==> config.mk <==
export PLATFORM = asap7
export DESIGN_NAME = fetch_unit
export DESIGN_NICKNAME = d
export VERILOG_FILES = /design/src/rtl/riscv_pkg.sv /design/src/rtl/fetch_pc_mux.sv /design/src/rtl/fetch_unit.sv
export SDC_FILE = /design/constraint.sdc
export NUM_CORES = 1
export LEC_CHECK = 0
export ABC_AREA = 1
export BUFFER_PORTS_ARGS = -buffer_cell BUFx2_ASAP7_75t_R
export CAP_MARGIN = 20
export CORE_ASPECT_RATIO = 1.4
export CORE_UTILIZATION = 58
export CORNER = BC
export DETAILED_ROUTE_END_ITERATION = 12
export PLACE_DENSITY_LB_ADDON = 0.15
export SYNTH_ARGS = -nofsm -noshare
export SYNTH_HDL_FRONTEND = slang
export SYNTH_SLANG_ARGS = --single-unit
export TNS_END_PERCENT = 20
==> constraint.sdc <==
# times in ps, capacitances in fF
create_clock -name clock -period 694 [get_ports clock]
set_input_delay 208.2 -clock clock [delete_from_list [all_inputs] [get_ports clock]]
set_output_delay 208.2 -clock clock [all_outputs]
set_load 1 [all_outputs]
==> src/rtl/riscv_pkg.sv <==
// Shared fetch-stage types and constants.
package riscv_pkg;
   localparam int unsigned XLEN       = 32;
   localparam logic [31:0] INSTR_HALT = 32'h0000_0000;

   typedef enum logic [1:0] {FS_BOOT, FS_RUN, FS_HALT} fetch_state_t;
endpackage

==> src/rtl/fetch_pc_mux.sv <==
// Instruction memory address select and redirect-target legality check.
module fetch_pc_mux
   import riscv_pkg::*;
#(
   parameter int unsigned     XLEN      = riscv_pkg::XLEN,
   parameter logic [XLEN-1:0] RESET_PC  = '0,
   parameter int unsigned     MEM_WORDS = 32
) (
   input  logic            boot,
   input  logic            branch_taken,
   input  logic [XLEN-1:0] branch_target,
   input  logic            stall,
   input  logic            if_valid,
   input  logic [XLEN-1:0] inflight_pc,
   input  logic [XLEN-1:0] pc_q,
   output logic [XLEN-1:0] imem_pc,
   output logic            target_ok
);
   localparam logic [XLEN-1:0] MEM_LIMIT = XLEN'(MEM_WORDS * 4);

   always_comb begin
      imem_pc = pc_q;
      if (boot)
         imem_pc = RESET_PC;
      else if (branch_taken)
         imem_pc = {branch_target[XLEN-1:2], 2'b00};
      else if (stall && if_valid)
         imem_pc = inflight_pc;
   end

   assign target_ok = (branch_target[1:0] == 2'b00) && (branch_target < MEM_LIMIT);
endmodule

==> src/rtl/fetch_unit.sv <==
// IF stage: owns the PC, tracks the 1-cycle memory latency and presents
// (if_pc, if_instr, if_valid) to decode with stall, redirect and halt handling.
module fetch_unit
   import riscv_pkg::*;
#(
   parameter int unsigned     XLEN      = riscv_pkg::XLEN,
   parameter logic [XLEN-1:0] RESET_PC  = '0,
   parameter int unsigned     MEM_WORDS = 32
) (
   input  logic            clock,
   input  logic            reset,
   output logic [XLEN-1:0] imem_pc,
   input  logic [31:0]     imem_instr,
   input  logic            stall,
   input  logic            branch_taken,
   input  logic [XLEN-1:0] branch_target,
   output logic [XLEN-1:0] if_pc,
   output logic [31:0]     if_instr,
   output logic            if_valid,
   output logic            halted,
   output logic            fault,
   output logic [31:0]     fetch_count
);
   localparam logic [XLEN-1:0] MEM_LIMIT = XLEN'(MEM_WORDS * 4);

   fetch_state_t    state_q, state_d;
   logic [XLEN-1:0] pc_q, pc_d;
   logic [XLEN-1:0] inflight_pc, inflight_pc_d;
   logic            inflight_valid, inflight_valid_d;
   logic            fault_q, fault_d;
   logic [31:0]     count_q, count_d;
   logic            target_ok;
   logic            accept;

   fetch_pc_mux #(
      .XLEN      (XLEN),
      .RESET_PC  (RESET_PC),
      .MEM_WORDS (MEM_WORDS)
   ) u_pc_mux (
      .boot          (state_q == FS_BOOT),
      .branch_taken  (branch_taken),
      .branch_target (branch_target),
      .stall         (stall),
      .if_valid      (if_valid),
      .inflight_pc   (inflight_pc),
      .pc_q          (pc_q),
      .imem_pc       (imem_pc),
      .target_ok     (target_ok)
   );

   assign if_pc       = inflight_pc;
   assign if_instr    = imem_instr;
   assign if_valid    = inflight_valid && (state_q != FS_HALT);
   assign halted      = (state_q == FS_HALT);
   assign fault       = fault_q;
   assign fetch_count = count_q;

   // The terminating zero word is consumed by the halt, never handed to decode.
   assign accept = if_valid && !stall && !branch_taken && (imem_instr != INSTR_HALT);

   always_comb begin
      state_d          = state_q;
      pc_d             = pc_q;
      inflight_pc_d    = inflight_pc;
      inflight_valid_d = inflight_valid;
      fault_d          = fault_q;
      count_d          = count_q + 32'(accept);
      case (state_q)
         FS_BOOT: begin
            inflight_pc_d    = RESET_PC;
            inflight_valid_d = 1'b1;
            pc_d             = RESET_PC + XLEN'(4);
            state_d          = FS_RUN;
         end
         FS_RUN: begin
            if (branch_taken) begin
               if (!target_ok) begin
                  state_d = FS_HALT;
                  fault_d = 1'b1;
               end else begin
                  inflight_pc_d    = branch_target;
                  inflight_valid_d = 1'b1;
                  pc_d             = branch_target + XLEN'(4);
               end
            end else if (stall && if_valid) begin
               state_d = FS_RUN;
            end else if (if_valid && (imem_instr == INSTR_HALT)) begin
               state_d = FS_HALT;
            end else if (pc_q >= MEM_LIMIT) begin
               state_d = FS_HALT;
               fault_d = 1'b1;
            end else begin
               inflight_pc_d    = pc_q;
               inflight_valid_d = 1'b1;
               pc_d             = pc_q + XLEN'(4);
            end
         end
         FS_HALT: state_d = FS_HALT;
         default: state_d = FS_HALT;
      endcase
   end

   always_ff @(posedge clock) begin
      if (reset) begin
         state_q        <= FS_BOOT;
         pc_q           <= RESET_PC;
         inflight_pc    <= '0;
         inflight_valid <= 1'b0;
         fault_q        <= 1'b0;
         count_q        <= '0;
      end else begin
         state_q        <= state_d;
         pc_q           <= pc_d;
         inflight_pc    <= inflight_pc_d;
         inflight_valid <= inflight_valid_d;
         fault_q        <= fault_d;
         count_q        <= count_d;
      end
   end
endmodule

* Yosys cells after proc, flatten, opt, wreduce, memory -nomap -nowiden
Index checks and enable logic that the tools add are counted.
** Word-level totals
- Input port bits :: 68
- Bits in registers :: 100
- Output and inout port bits :: 131
- Logic and storage cells :: 73
** Operators by class
- Equality and inequality tests :: 12
- Order comparisons :: 2
- Muxes and demuxes :: 32
- $add $sub $neg :: 3
- Reductions and logical operators :: 18
** Operator list (number)
- two-way mux 32 bit :: 13
- one-hot mux 32 bit (2 select lines) :: 2
- adder 32 x 3 -> 32 bit, second input constant :: 2
- adder 32 x 1 -> 32 bit :: 1
- greater-or-equal comparator 32 x 8 -> 1 bit, second input constant :: 1
- logical NOT 32 bit :: 1
- less-than comparator 32 x 8 -> 1 bit, second input constant :: 1
- nonzero test 32 bit :: 1
- inequality test 3 bit, second input constant :: 5
- two-way mux 1 bit :: 10
- two-way mux 2 bit :: 5
- AND reduction 5 bit :: 2
- inequality test 2 bit, second input constant :: 4
- logical AND 1 bit :: 7
- inequality test 5 bit, second input constant :: 1
- logical NOT 2 bit :: 2
- one-hot mux 2 bit (2 select lines) :: 1
- nonzero test 2 bit :: 2
- equality test 2 x 1 -> 1 bit, second input constant :: 1
- equality test 2 bit, second input constant :: 1
- logical NOT 1 bit :: 2
- one-hot mux 1 bit (2 select lines) :: 1
- AND reduction 2 bit :: 1

* Longest topological paths before layout
Gate-level depths: netlist of run 1.
- Depth after elaboration :: 7
- Depth in mapped cells :: 12

* Modules after synthesis
Synthesis of run 1 repeated with hierarchy kept, for this count alone.
** Second synthesis, totals
- Cells, all modules :: 1028
- Area total of the unflattened synthesis :: 113.899 µm²
** By module, submodules not included
- fetch_unit :: sequential area each 29.160 µm², instances 1, area each 96.213 µm², cells each 857
- fetch_pc_mux :: sequential area each 0.000 µm², instances 1, area each 17.686 µm², cells each 171

* Worst setup path before layout of run 1
OpenSTA, ideal clock, no wires.
- Path kind :: input-to-output
- From :: in stall
- To :: out imem_pc[25]
- Slack :: 152.1 ps
- Cell stages on the path :: 7
- Arrival :: 333.7 ps
- Cells stage by stage :: INVx1 NOR2x1 INVx1 BUFx2 BUFx2 NAND2x1 AO32x1
** On the way
- Longest elaborated chain between the ends :: 4
** RTL lines
- start: declaration :: line fetch_unit.sv:14 : input logic stall,
- logical AND 1 bit :: line fetch_pc_mux.sv:27 : else if (stall && if_valid)
- two-way mux 32 bit :: line fetch_pc_mux.sv:27
- two-way mux 32 bit :: line fetch_pc_mux.sv:25 : else if (branch_taken)
- two-way mux 32 bit :: line fetch_pc_mux.sv:23 : if (boot)
- end: declaration :: line fetch_unit.sv:12 : output logic [XLEN-1:0] imem_pc,
Every way passes these cells.

* Worst setup path after layout of run 1
- From :: in stall
- To :: out imem_pc[29]
The elaborated chain is that of the path after synthesis.

==> run metrics, run 1 <==
status completed; drt via density 7.12; H-tree levels 3; dominant cells by area after synthesis DFFHQNx1_ASAP7_75t_R (32%), NAND2x1_ASAP7_75t_R (7.5%), NOR2x1_ASAP7_75t_R (6.1%); GRT overflow 0; normalized max-slew margin 32.6%; number of search-and-repair iterations in the first detailed-routing pass 4; number of hold-repair buffers added at the cts stage 0; number of buffers created by CTS 9; simple-gate share of the synthesized area 32.1%; maximum frequency from static timing analysis 1700 MHz; main flop type after synthesis DFFHQNx1_ASAP7_75t_R; most instantiated cells after synthesis INVx1_ASAP7_75t_R (115), DFFHQNx1_ASAP7_75t_R (100), NAND2x1_ASAP7_75t_R (77), BUFx2_ASAP7_75t_R (67), NOR2x1_ASAP7_75t_R (63); Reg clk slew, reported paths 23 ps; cell breakdown of the critical path BUFx2 -> INVx1 -> NOR2x1 -> INVx1 -> BUFx6f -> AO21x1 -> AO21x1 -> AOI21x1 -> BUFx2; crit path capture type output port; Placer Congestion 0.600; fraction of the mapped netlist area in adder cells 0%; post-synthesis cell area 89.8 µm²; number of buffers between clock root and the deepest sink 2; sequential share of the synthesized area 32.5%; xor and xnor fraction of the mapped netlist area 1.07%; buffers inserted during post-CTS setup optimization 0; top cell type by total area after synthesis DFFHQNx1_ASAP7_75t_R; classification of the worst-slack hold path reg -> reg; IO Count 199; core box area 153 µm²; Port-buffer cells 198; post-DR wirelength/cell 2.08 µm; Rows 54; data required time of the critical path 486 ps; internal power 0.322 mW; starting utilization of the core area 58.8%; Detailed Place HPWL 1640 µm; wire length after detailed routing 2100 µm; Die W 12.5 µm; Final period util 84.7%; largest fanout of any net on the critical path 27; number of design rule violations left after detail routing 0; Switch Pwr 0.141 mW; number of setup violations in the final report 0; largest family of logic cells by synthesized area simple AND/OR/NAND/NOR gates; leading cell type by number of instances after synthesis INVx1_ASAP7_75t_R; die span in y 16.7 µm; critical path launch point type input pin; count of different cell masters after synthesis 30; total global-route track usage 12.1%; average cell area after synthesis 0.119 µm²; global-route wire length before repair 3260 µm; Leak Pwr 62.8 nW; Setup Skew 4.27 ps; area added between synthesis and finish 16.1%; overall power of the completed layout 0.463 mW; sequential cell fraction of total power 48.0%; Mapped Nets 821; net total in the final layout 963; PnR worst setup slack 106 ps; number of hold violations in the final report 0; area of the die 209 µm²; DRT iter0 DRCs 146; Place WS 108 ps; type of the worst setup path in -> out; flops & latches, synth 100; highest ir drop seen on vdd 0.00258 V; number of maximum-capacitance constraint violations 0; proportion of power drawn by the clock network 29.4%; Ys Warns 1; power density relative to cell area 4440 nW/µm²; count of final max-slew check failures 0; clk sink count 100; Clock Tree Root BUFx4_ASAP7_75t_R; Critical-path top delay cell INVx1_ASAP7_75t_R; RSZ-0062 raised after global routing no; final critical-path required period 588 ps; via count of the first global-routing pass 7033; synthesized-area fraction occupied by ao, oa, aoi and oai cells 22.2%; top cell type's share of synthesized area 32.5%; total of cells resized after clock tree synthesis 0; pin count of the biggest net entering global routing 48; antenna cells 0; longest individual stage delay on the worst path 31 ps; Gate Count Post-Synth 753; remaining antenna violation count after routing 0; clock latency at the later pin of the worst-skew pair 50 ps; combinational group share of total power 22.5%; fill cell total of the finished layout 861; arrival time of data at the critical path endpoint 379 ps; final setup TNS 0 ps; CTS tree done; switching part of the total power 30.5%; ratio of cells with drive above 1 in the final layout 37.0%; via count 7174; worst-margin pin slew 216 ps; async set-reset flop share out of synthesis 0%
[final timing paths]
check / slack, ps / endpoint / from / cells past startpoint
max: 106 / imem_pc[29] / stall / 9
min: 39 / fetch_count[4] / fetch_count[4] / 1
max reg2reg: 354 / if_pc[5] / state_q[1] / 9
min reg2reg: 39 / fetch_count[4] / fetch_count[4] / 1
[layer usage]
metal / GRT usage (%) / wire, µm / vias to the layer above
M1: - / - / 2749
M2: 22.3 / 627 / 3781
M3: 27.1 / 1130 / 486
M4: 3.71 / 214 / 158
M5: 5.10 / 129 / 0
M6: 0 / 0 / 0
M7: 0 / 0 / -
[power groups by stage]
stage	clock network, mW	registers, mW	logic [mW]
floorplan	0	0.230	0.0819
global placement	0	0.231	0.103
detailed placement	0	0.231	0.104
CTS	0.137	0.222	0.104
global route	0.142	0.223	0.108
finish	0.136	0.222	0.104
[layout make-up]
cell class	count	area, µm²	share of cell area, %
flip-flops and latches	100	29.2	28.0
repair buffers	205	15.1	14.5
inverters	117	5.15	4.94
multi-input cells	462	49.7	47.7
clock buffers	12	1.55	1.48
clock inverters	4	0.350	0.336
well taps	108	3.15	3.02
[cell usage in the layout, fill, tap and decap left out, types with 2 or more instances in the layout]
cell / count
AOI21x1_ASAP7_75t_R: 35
AND3x1_ASAP7_75t_R: 21
BUFx3_ASAP7_75t_R: 6
OR2x2_ASAP7_75t_R: 3
NOR2x2_ASAP7_75t_R: 5
NOR2x1_ASAP7_75t_R: 63
INVx5_ASAP7_75t_R: 2
DFFHQNx1_ASAP7_75t_R: 100
AO32x1_ASAP7_75t_R: 25
AND4x1_ASAP7_75t_R: 10
AND2x2_ASAP7_75t_R: 28
OR4x1_ASAP7_75t_R: 12
BUFx4_ASAP7_75t_R: 9
NAND3x1_ASAP7_75t_R: 22
INVx3_ASAP7_75t_R: 2
OA21x2_ASAP7_75t_R: 34
INVx2_ASAP7_75t_R: 2
INVx1_ASAP7_75t_R: 115
XOR2x2_ASAP7_75t_R: 6
OAI21x1_ASAP7_75t_R: 34
OR5x1_ASAP7_75t_R: 5
BUFx2_ASAP7_75t_R: 199
OA211x2_ASAP7_75t_R: 31
NAND2x1_ASAP7_75t_R: 77
NOR3x1_ASAP7_75t_R: 25
OR3x1_ASAP7_75t_R: 3
AO21x1_ASAP7_75t_R: 18
[critical path: cells and delay by family]
kind	cells	cell delay, ps
AOI/OAI and AO/OA	3	50
buffers and inverters	5	100
and+or+nand+nor	1	11
[cells by family after synthesis]
kind of cell	count (synthesis)
DFF	100
AOI/OAI and AO/OA	179
and+or+nand+nor	277
buffers and inverters	191
xor gates and xnor gates	6
[sequential cells by signal, summed over array words and instances (netlist names)]
name / flops
fetch_count: 32
fault: 1
pc_q: 32
if_pc: 32
state_q: 2
inflight_valid: 1
[per-stage QoR]
stage	std cells	hold slack (ps)	area, µm²	utilization [%]
after detailed placement	992	39.3	102	67.0
after CTS	1008	39.5	104	68.2
final	1008	39.5	104	68.2
after global placement	992	39.0	102	67.0
after global routing	1008	41.2	104	68.2
after floorplan	753	38.0	89.8	-
(Power assumes the default switching activity.)
==> run 2, diff against run 1 <==
--- a/config.mk
+++ b/config.mk
@@ -9,7 +9,7 @@
 export BUFFER_PORTS_ARGS = -buffer_cell BUFx2_ASAP7_75t_R
 export CAP_MARGIN = 20
 export CORE_ASPECT_RATIO = 1.4
-export CORE_UTILIZATION = 58
+export CORE_UTILIZATION = 49
 export CORNER = BC
 export DETAILED_ROUTE_END_ITERATION = 12
 export PLACE_DENSITY_LB_ADDON = 0.15
==> constraint.sdc (replaced) <==
# times in ps, capacitances in fF
create_clock -name clock -period 480 [get_ports clock]
set_input_delay 144 -clock clock [delete_from_list [all_inputs] [get_ports clock]]
set_output_delay 144 -clock clock [all_outputs]
set_load 1 [all_outputs]
==> run 2 against run 1 <==
Power rose by 49%. Global-route usage is 1.6 points lower. Hold slack better by 0.86 ps. Critical endpoint unchanged. Largest power group unchanged.
==> run metrics, run 2 (synthesis results as in run 1) <==
Port-buffer cells 198; RSZ-0062 raised after global routing no; ratio of cells with drive above 1 in the final layout 37.4%; pin count of the biggest net entering global routing 58; number of setup violations in the final report 0; number of buffers between clock root and the deepest sink 2; drt via density 6.85; crit path capture type output port; count of final max-slew check failures 0; number of maximum-capacitance constraint violations 0; fill cell total of the finished layout 1042; GRT overflow 0; internal power 0.488 mW; number of buffers created by CTS 9; total of cells resized after clock tree synthesis 0; core box area 182 µm²; classification of the worst-slack hold path reg -> reg; global-route wire length before repair 3250 µm; cell breakdown of the critical path BUFx2 -> INVx1 -> NOR2x1 -> INVx1 -> BUFx6f -> AO21x1 -> AO21x1 -> AOI21x1 -> BUFx2; proportion of power drawn by the clock network 31.6%; most common library cell in the layout ignoring fill and taps BUFx2_ASAP7_75t_R; area occupied by multi-input gates 49.7 µm²; final setup TNS 0 ps; Die W 13.4 µm; arrival time of data at the critical path endpoint 292 ps; area of the die 242 µm²; clk sink count 100; Detailed Place HPWL 1630 µm; area added between synthesis and finish 17.4%; M4 Wirelength 175 µm; number of hold-repair buffers added at the cts stage 0; number of gates on the worst path with buffers counted 9; remaining antenna violation count after routing 0; worst-margin pin slew 125 ps; most used cells in the layout excluding fill and tap cells BUFx2_ASAP7_75t_R (199), INVx1_ASAP7_75t_R (115), DFFHQNx1_ASAP7_75t_R (100); antenna cells 0; starting utilization of the core area 49.4%; net total in the final layout 969; Rows 59; Critical-path top delay cell AO21x1_ASAP7_75t_R; worst path bufs/invs 5; IO Count 199; H-tree levels 3; power density relative to cell area 6560 nW/µm²; Setup Skew 3.27 ps; worst reg-to-reg path cell count 9; critical path launch point type input pin; Placer Congestion 0.545; status completed; post-DR wirelength/cell 2.05 µm; wire length on M3 1070 µm; final critical-path required period 436 ps; Clock Tree Root BUFx4_ASAP7_75t_R; worst hold path depth 1; switching part of the total power 29.4%; Final period util 90.9%; longest individual stage delay on the worst path 24 ps; buffers inserted during post-CTS setup optimization 0; via count 7013; clock latency at the later pin of the worst-skew pair 50 ps; type of the worst setup path in -> out; die span in y 18.0 µm; Reg clk slew, reported paths 23 ps; wire length after detailed routing 2100 µm; register cell area after layout 29.2 µm²; combinational group share of total power 22.0%; CTS tree done; number of hold violations in the final report 0; core utilization of the finished layout 58.1%; number of design rule violations left after detail routing 0; normalized max-slew margin 61.0%; CP delay by family, top buffers and inverters; data required time of the critical path 336 ps; via count of the first global-routing pass 6907; M2 Wirelength 729 µm; number of search-and-repair iterations in the first detailed-routing pass 4; Leak Pwr 63.8 nW; largest fanout of any net on the critical path 27; Switch Pwr 0.203 mW; maximum frequency from static timing analysis 2290 MHz; total global-route track usage 10.4%; DRT iter0 DRCs 148; sequential cell fraction of total power 46.5%; highest ir drop seen on vdd 0.00210 V
run 2: worst paths after layout:
check	start	slack [ps]	to
min reg2reg	fetch_count[4]	40	fetch_count[4]
max	stall	44	imem_pc[29]
max reg2reg	state_q[1]	217	fetch_count[15]
min	fetch_count[4]	40	fetch_count[4]
run 2: area by class of cell:
class | instances | area share [%]
Tap cell | 118 | 3.27
Sequential cell | 100 | 27.7
Multi-Input combinational cell | 462 | 47.2
Clock buffer | 13 | 1.80
Timing Repair Buffer | 211 | 14.9
Inverter | 117 | 4.88
Clock inverter | 3 | 0.263
run 2: stage by stage:
step	area (µm²)	total power, mW	hold slack (ps)	std cells	setup slack, ps
final	105	0.691	40.4	1024	43.5
after global routing	105	0.709	42.2	1024	41.0
after CTS	105	0.695	40.5	1024	48.1
after detailed placement	103	0.487	40.1	1008	48.2
after global placement	103	0.485	39.0	1008	54.0
after floorplan	89.8	0.451	38.0	753	66.5
run 2: power groups by stage:
| stage | clock [mW] | sequential [mW] | combinational (mW) |
|---|---|---|---|
| after floorplan | 0 | 0.333 | 0.118 |
| after global placement | 0 | 0.334 | 0.151 |
| after detailed placement | 0 | 0.334 | 0.152 |
| after CTS | 0.221 | 0.321 | 0.152 |
| after global routing | 0.229 | 0.322 | 0.159 |
| final | 0.218 | 0.321 | 0.152 |
run 2: routing by layer:
layer | vias to the layer above | part of all wire (%) | GRT usage (%)
M4 | 143 | 8.4 | 3.32
M6 | 0 | 0.048 | 0
M3 | 419 | 51 | 22.6
M5 | 2 | 5.6 | 3.97
M2 | 3688 | 35 | 20.8
M7 | - | 0 | 0
M1 | 2761 | - | -
